File: config.mk
export PLATFORM = ihp-sg13g2
export DESIGN_NAME = rtmc_spi_host
export DESIGN_NICKNAME = d
export VERILOG_FILES = /design/src/rtl/rtmc_spi_host.sv
export SDC_FILE = /design/constraint.sdc
export NUM_CORES = 1
export LEC_CHECK = 0
export BUFFER_PORTS_ARGS = -buffer_cell sg13g2_buf_2
export CAP_MARGIN = 20
export CORE_MARGIN = 20
export CORE_UTILIZATION = 55
export DETAILED_ROUTE_END_ITERATION = 12
export GPL_TIMING_DRIVEN = 0
export PLACE_DENSITY_LB_ADDON = 0.1
export SLEW_MARGIN = 20
export SYNTH_ARGS = -nofsm -noshare
export SYNTH_HDL_FRONTEND = slang
export SYNTH_SLANG_ARGS = --single-unit
File: constraint.sdc
create_clock -name clk -period 1.41 [get_ports clk]
set_input_delay 0 -clock clk [delete_from_list [all_inputs] [get_ports clk]]
set_output_delay 0 -clock clk [all_outputs]
set_load 0.01 [all_outputs]
File: src/rtl/rtmc_spi_host.sv
// rtmc_spi_host
//   SPI (mode 0) register-access host. It accepts one read or write request
//   at a time and serialises it as a single chip-select frame:
//   {R/W, address, data}, MSB first. R/W is 1 for a write. The data field is
//   req_wdat for writes and zero for reads. The last DATA_W bits sampled from
//   sdi are returned on rsp_rdat with a one-cycle rsp_valid pulse.
//
//   Optional build macro: RTMC_SPI_HOST_TURNAROUND_EN
//     When defined, read frames carry one extra dummy sck pulse between the
//     address and data phases. sdo is 0 during that pulse and sdi is not
//     sampled on it. Write frames are unchanged.
//
// Parameters
//   ADDR_W  : register address width
//   DATA_W  : register data width (>= 2)
//   CLK_DIV : clk cycles per sck half-period (1..255)
//
// Ports
//   clk, rst_n             : system clock (rising edge), async active-low reset
//   req_valid / req_ready  : request handshake; ready only while idle
//   req_wr, req_addr,
//   req_wdat               : request fields, latched on acceptance
//   rsp_valid, rsp_rdat    : completion pulse and sampled data (rdat is held)
//   sck, cs_n, sdo, sdi    : SPI bus
module rtmc_spi_host #(
  parameter int ADDR_W  = 8,
  parameter int DATA_W  = 16,
  parameter int CLK_DIV = 2
) (
  input  logic              clk,
  input  logic              rst_n,
  input  logic              req_valid,
  output logic              req_ready,
  input  logic              req_wr,
  input  logic [ADDR_W-1:0] req_addr,
  input  logic [DATA_W-1:0] req_wdat,
  output logic              rsp_valid,
  output logic [DATA_W-1:0] rsp_rdat,
  output logic              sck,
  output logic              cs_n,
  output logic              sdo,
  input  logic              sdi
);

  localparam int N = 1 + ADDR_W + DATA_W;
`ifdef RTMC_SPI_HOST_TURNAROUND_EN
  localparam int TA = 1;
`else
  localparam int TA = 0;
`endif
  localparam int NMAX  = N + TA;
  // Sized for NMAX+1 so the pulse index can never wrap inside a frame.
  localparam int CNT_W = $clog2(NMAX + 2);
  localparam int DIV_W = (CLK_DIV > 1) ? $clog2(CLK_DIV) : 1;

  typedef enum logic [2:0] {
    IDLE  = 3'd0,
    SETUP = 3'd1,
    SHIFT = 3'd2,
    HOLD  = 3'd3,
    GAP   = 3'd4
  } state_t;

  // Frame image, left-aligned in an NMAX-bit register. With the turnaround
  // enabled, a read's dummy bit and zero data field are both zero, so one
  // trailing pad bit gives the correct image for both frame kinds.
  function automatic logic [NMAX-1:0] build_frame(input logic              wr,
                                                  input logic [ADDR_W-1:0] addr,
                                                  input logic [DATA_W-1:0] wdat);
    logic [NMAX-1:0] f;
`ifdef RTMC_SPI_HOST_TURNAROUND_EN
    f = {wr, addr, (wr ? wdat : {DATA_W{1'b0}}), 1'b0};
`else
    f = {wr, addr, (wr ? wdat : {DATA_W{1'b0}})};
`endif
    return f;
  endfunction

  state_t              state_q, state_d;
  logic [DIV_W-1:0]    div_q, div_d;
  logic [CNT_W-1:0]    bit_q, bit_d;
  logic                sck_q, sck_d;
  logic                cs_n_q, cs_n_d;
  logic                sdo_q, sdo_d;
  logic                rdy_q, rdy_d;
  logic                rsp_valid_q, rsp_valid_d;
  logic [DATA_W-1:0]   rsp_rdat_q, rsp_rdat_d;
  logic [NMAX-1:0]     tx_q, tx_d;
  logic [DATA_W-1:0]   rx_q, rx_d;
  logic                rd_q, rd_d;

  logic                half_end;
  logic [CNT_W-1:0]    last_pulse;
  logic                skip;

  assign half_end   = (div_q == DIV_W'(CLK_DIV - 1));
  assign last_pulse = (rd_q && (TA == 1)) ? CNT_W'(NMAX - 1) : CNT_W'(N - 1);

  // skip is evaluated on the low half that precedes pulse bit_q+1; it marks
  // the dummy pulse that immediately follows the last address bit.
`ifdef RTMC_SPI_HOST_TURNAROUND_EN
  assign skip = rd_q && (bit_q == CNT_W'(ADDR_W));
`else
  assign skip = 1'b0;
`endif

  always_comb begin
    state_d     = state_q;
    div_d       = div_q;
    bit_d       = bit_q;
    sck_d       = sck_q;
    cs_n_d      = cs_n_q;
    sdo_d       = sdo_q;
    rdy_d       = rdy_q;
    rsp_valid_d = 1'b0;
    rsp_rdat_d  = rsp_rdat_q;
    tx_d        = tx_q;
    rx_d        = rx_q;
    rd_d        = rd_q;

    if (state_q != IDLE) begin
      div_d = half_end ? '0 : div_q + DIV_W'(1);
    end

    unique case (state_q)
      IDLE: begin
        div_d = '0;
        rdy_d = 1'b1;
        if (req_valid && rdy_q) begin
          state_d = SETUP;
          rdy_d   = 1'b0;
          cs_n_d  = 1'b0;
          sck_d   = 1'b0;
          bit_d   = '0;
          rd_d    = ~req_wr;
          tx_d    = build_frame(req_wr, req_addr, req_wdat);
          sdo_d   = tx_d[NMAX-1];
        end
      end
      SETUP: begin
        if (half_end) begin
          state_d = SHIFT;
          sck_d   = 1'b1;
          rx_d    = {rx_q[DATA_W-2:0], sdi};
        end
      end
      SHIFT: begin
        if (half_end) begin
          if (sck_q) begin
            // Falling edge: advance sdo unless this was the final pulse.
            sck_d = 1'b0;
            if (bit_q != last_pulse) begin
              tx_d  = {tx_q[NMAX-2:0], 1'b0};
              sdo_d = tx_q[NMAX-2];
            end
          end else if (bit_q == last_pulse) begin
            state_d = HOLD;
          end else begin
            // Rising edge: the device has held sdi stable since the last fall.
            bit_d = bit_q + CNT_W'(1);
            sck_d = 1'b1;
            if (!skip) begin
              rx_d = {rx_q[DATA_W-2:0], sdi};
            end
          end
        end
      end
      HOLD: begin
        if (half_end) begin
          state_d     = GAP;
          cs_n_d      = 1'b1;
          sdo_d       = 1'b0;
          rsp_valid_d = 1'b1;
          rsp_rdat_d  = rx_q;
        end
      end
      GAP: begin
        if (half_end) begin
          state_d = IDLE;
          rdy_d   = 1'b1;
        end
      end
      default: begin
        state_d = IDLE;
      end
    endcase
  end

  always_ff @(posedge clk or negedge rst_n) begin
    if (!rst_n) begin
      state_q     <= IDLE;
      div_q       <= '0;
      bit_q       <= '0;
      sck_q       <= 1'b0;
      cs_n_q      <= 1'b1;
      sdo_q       <= 1'b0;
      rdy_q       <= 1'b0;
      rsp_valid_q <= 1'b0;
      rsp_rdat_q  <= '0;
    end else begin
      state_q     <= state_d;
      div_q       <= div_d;
      bit_q       <= bit_d;
      sck_q       <= sck_d;
      cs_n_q      <= cs_n_d;
      sdo_q       <= sdo_d;
      rdy_q       <= rdy_d;
      rsp_valid_q <= rsp_valid_d;
      rsp_rdat_q  <= rsp_rdat_d;
    end
  end

  // Frame and capture shifters are fully rewritten before use in every frame.
  always_ff @(posedge clk) begin
    tx_q <= tx_d;
    rx_q <= rx_d;
    rd_q <= rd_d;
  end

  assign req_ready = rdy_q;
  assign rsp_valid = rsp_valid_q;
  assign rsp_rdat  = rsp_rdat_q;
  assign sck       = sck_q;
  assign cs_n      = cs_n_q;
  assign sdo       = sdo_q;

endmodule

**Yosys cells after proc, flatten, opt, wreduce, memory -nomap -nowiden**

Index checks and enable logic that the tools add are counted.

- Register bits after elaboration: 70
- Logic and storage cells: 92

- Add/sub/neg operators: 2
- Equal/unequal tests: 16
- Muxes and demuxes: 44
- Reduce and logical (&&, ||, !) cells: 19

Operators with widths:

| operator | count |
|---|---|
| 2-to-1 mux 24 bit | 4 |
| 2-to-1 mux 16 bit | 5 |
| one-hot mux 24 bit (2 select lines) | 1 |
| one-hot mux 16 bit (2 select lines) | 1 |
| 2-to-1 mux 3 bit | 7 |
| 2-to-1 mux 5 bit | 4 |
| inequality test 2 bit, second input constant | 10 |
| 2-to-1 mux 1 bit | 16 |
| one-hot mux 3 bit (5 select lines) | 1 |
| AND reduction 5 bit | 3 |
| one-hot mux 5 bit (2 select lines) | 1 |
| nonzero test 2 bit | 5 |
| nonzero test 3 bit | 3 |
| AND reduction 7 bit | 1 |
| equality test 3 x 2 -> 1 bit, second input constant | 2 |
| one-hot mux 1 bit (3 select lines) | 2 |
| AND reduction 6 bit | 1 |
| adder 5 x 1 -> 5 bit, second input constant | 1 |
| equality test 5 bit, second input constant | 1 |
| inequality test 5 bit, second input constant | 1 |
| one-hot mux 1 bit (2 select lines) | 2 |
| AND reduction 2 bit | 2 |
| AND reduction 4 bit | 1 |
| equality test 3 x 1 -> 1 bit, second input constant | 1 |
| other kinds (5) | 5 |

**Longest topological paths before layout**

- Depth after elaboration: 5
- Mapped depth: 7

**Worst setup path before layout**

No wires, ideal clock.

- Path kind: reg2reg
- Start point: register state_q[1]
- End point: register tx_q[15]
- Library setup time: 122 ps
- Arrival time: 1060 ps
- Slack: 228 ps
- Stages on the path, launching flop included: 8
- Buffers on the path: 3
- Period minus slack after synthesis: 1182 ps
- Cell sequence: dfrbpq_1 buf_8 nand3b_1 a21o_1 buf_4 a21oi_2 buf_8 mux2_1

- Word-level cells in the longest chain between the ends: 3

RTL lines:

| element | RTL line | RTL |
|---|---|---|
| from (decl) | 79 | `state_t state_q, state_d;` |
| from (signal assigned) | 201 | `state_q <= state_d;` |
| equality test 3 x 2 -> 1 bit / zero test 3 bit (equally long branches) | 125 | `unique case (state_q)` |
| inequality test 2 bit (no line) / nonzero test 2 bit (equally long branches) | - |  |
| AND reduction 5 bit (no line) | - |  |
| to (signal assigned) | 215 | `tx_q <= tx_d;` |
| to (decl) | 88 | `logic [NMAX-1:0] tx_q, tx_d;` |

Parallel ways exist; a longest one is shown, timed or not.
A chain may end at the register's enable or synchronous reset.

**Worst setup path after layout**

- Start point: register state_q[1]
- End point: register tx_q[12]

Same word-level chain as after synthesis.

==> metrics.txt <==
reg2reg setup slack=0.07 ns; slowest library cell on the worst path=dfrbpq_2; worst reg2reg path depth=9; H-tree levels=4; final WL=around 12000 um; Max Cap Viol=0; cell area after layout=~8400 um^2; Hold Path Cell Cnt=4; vias in the first global route=~3100; CP endpoint kind=flip-flop; CTS tree=done; syn_area_per_cell=18.5 um^2; Hold Crit Endpoint=tx_q[12]; crit path cell chain=buf_8, buf_4, nand3b_1, a21o_1, buf_4, a21oi_2, buf_8, buf_1, mux2_1; internal power=roughly 6.4 mW; FF-to-FF Start=state_q[1]; Mapped Area=between 6000 and 7000 um^2; worst skew pair latency=between 0.3 and 0.4 ns; Synth Register Bits=70; n_diodes=0; CP max FO=8; Peak VDD IR=11.0 mV; Die W=around 150 um; GR Util Metal4=0%; global-route Metal3 utilization=11.2%; vias post-DR=a little under 3000; FMAX=744 MHz; largest net degree at the start of global routing=17; Clk pin slew, worst setup/hold paths=0.03 ns; post-placement cell area=7350 um^2; power share of the clock group=16.3%; dpl ws=-0.323 ns; 1st-iter DRT viols=around 200; maximum buffer depth of the clock tree=2; total gr overflow=0; PortBufs=48; leading area contributor after synthesis=dfrbpq_1; Worst Path Arrival=between 1.5 and 2 ns; Ports=50; max-fanout violation count=1; number of iterations in the first detailed-routing pass=4; logic gate share of total power=about 35%; Finished Layout Cells=~530; CORE AREA=approximately 11000 um^2; post-route setup slack=0.0667 ns; DRC Markers=0; post-synth top area share=between 50% and 60%; Detail Route Antenna Nets=0; Inst Count DP=approximately 460; crit-path max cell delay=~0.20 ns; clk_skew=roughly 0.004 ns; worst min-delay path startpoint=req_wr; worst path required time=approximately 1.6 ns; Tot Pwr=about 8.7 mW; CTS Buf Count=17; Sw Pwr=approximately 2.3 mW; Slew Limit Fails=0; final net count=around 550; Syn Inst Count=348; Rows=27; CTS root buf=buf_4; fin crit share=around 95%; gr busiest metal=Metal2; final setup violation count=0; Critical Path Source=state_q[1]; yosys warns=1; Cell Pwr Density=approximately 1000 nW/um^2; failing checks=fanout limit; layout cell share with drive strength beyond 1=between 10% and 20%; # fillers=between 400 and 500; largest cells by area after synthesis=dfrbpq_1 53%, mux2_1 14%, nor2_1 4.9%; GP Congestion=0.507; Static Leakage=roughly 220 nW; Sink Count=70; Seq/Total Area, Yosys=between 50 and 60%; R2R Path End=tx_q[12]; Initial Utilization=58.5%; Worst Hold Class=in -> reg; most frequent cell after synthesis=dfrbpq_1; initial antenna violation count=0; Commonest cells post-synth=70 x dfrbpq_1, 50 x mux2_1, 43 x nor2_1; Metal2 track demand over resource=about a fifth; Yosys cell types=30; All-Layer GR Usage=7.61%; Via density=roughly 5.6; Final Hold Vio Count=0; min Tclk post-route=1.34 ns; utilization after layout=between 70% and 80%; Die H=between 100 and 150 um; CP Class=reg -> reg; top_reg_cell synth=dfrbpq_1; Worst Max-Slew Pin Slew=around 0.25 ns; Tapcells=0; Worst setup SP type=flip-flop; die footprint=around 22000 um^2; status=finished with violations; switching share of power=26.7%; HPWL Detailed=8480 um; first-pass GRT wire length=between 15000 and 20000 um; Seq pwr share=around half; DR WL/cell=around 22 um; area growth from synthesis to layout=30.4%; max_slew headroom=about nine tenths
## critical path, delay by kind of cell (launching register included)
kind,cells,cell delay (ns)
buffers and inverters,5,0.46
and+or+nand+nor,1,0.14
muxes,1,0.16
AOI/OAI and AO/OA,2,0.26
DFF,1,0.20
## routing by layer
layer / wire length [um] / up-vias / part of all wire (%)
Metal3: 4930 / 72 / 42
Metal4: 442 / 0 / 3.8
Metal1: - / 1594 / -
Metal2: 6340 / 1268 / 54
Metal5: 0 / - / 0
## area by class of cell
cell class	count	area [um^2]	share of cell area [%]
Inverter	24	132	1.58
Timing Repair Buffer	112	1210	14.4
Buffer	25	252	3.01
Sequential cell	70	3430	41.0
Tie cell	40	290	3.47
Multi-Input combinational cell	227	2610	31.2
Clock buffer	17	392	4.68
Clock inverter	10	54.4	0.650
## logic make-up (layout without fill, tap and decap cells)
logic type,after synthesis,in the layout,synth area share (%)
muxes,50,50,14.1
DFF,70,70,53.4
xor gates and xnor gates,1,1,0.226
buffers and inverters,50,188,6.07
other,1,40,0.113
and+or+nand+nor,107,107,13.8
AOI/OAI and AO/OA,69,69,12.3
## registers in the layout (all words and copies together) (netlist names)
name,count
bit_q,5
sdo,1
div_q,1
rx_q,16
req_ready,1
state_q,3
rsp_rdat,16
rsp_valid,1
tx_q,24
cs_n,1
sck,1
## power groups by stage
stage               Combinational [mW]  Sequential [mW]  Clock [mW]
detailed placement                2.80             4.32           0
CTS                               2.94             4.29        1.45
global route                      3.31             4.37        1.53
global placement                  2.61             4.30           0
finish                            3.01             4.29        1.42
floorplan                         1.96             4.27           0
## cell usage in the layout, fill, tap and decap left out, types with 3 or more instances in the layout
| cell | n |
|---|---|
| a22oi_1 | 18 |
| tiehi | 40 |
| nor3_1 | 3 |
| dlygate4sd3_1 | 26 |
| buf_1 | 39 |
| inv_1 | 33 |
| nand3b_1 | 3 |
| nor2_1 | 43 |
| o21ai_1 | 20 |
| mux2_1 | 50 |
| a221oi_1 | 18 |
| nand2_1 | 21 |
| a21oi_1 | 5 |
| buf_8 | 21 |
| dfrbpq_1 | 69 |
| nand3_1 | 16 |
| or2_1 | 4 |
| a21o_1 | 6 |
| nand2b_1 | 4 |
| buf_4 | 6 |
| buf_2 | 62 |
## worst max-delay path by stage
stage,end,slack (ns)
2_1_floorplan,tx_q[15],0.23
3_3_place_gp,rx_q[10],0.02
3_5_place_dp,tx_q[20],-0.32
4_1_cts,rx_q[13],0.02
5_1_grt,tx_q[1],-0.002
6_report,tx_q[12],0.07
## what timing repair did
action	in CTS	in global routing
pin swaps	1	2
endpoints found under the hold margin	27	0
gates resized for setup	16	12
hold buffers	26	0
setup buffers	6	3
endpoints found under the setup margin	39	40
## metrics by stage
stage / hold slack (ns) / TNS (ns)
3_5_place_dp: 0.195 / -9.14
3_3_place_gp: 0.192 / 0
4_1_cts: 0.0225 / 0
6_report: 0.0319 / 0
2_1_floorplan: 0.0970 / 0
5_1_grt: 0.0313 / -0.00169
Note: power is estimated with default switching activity, not from simulation.
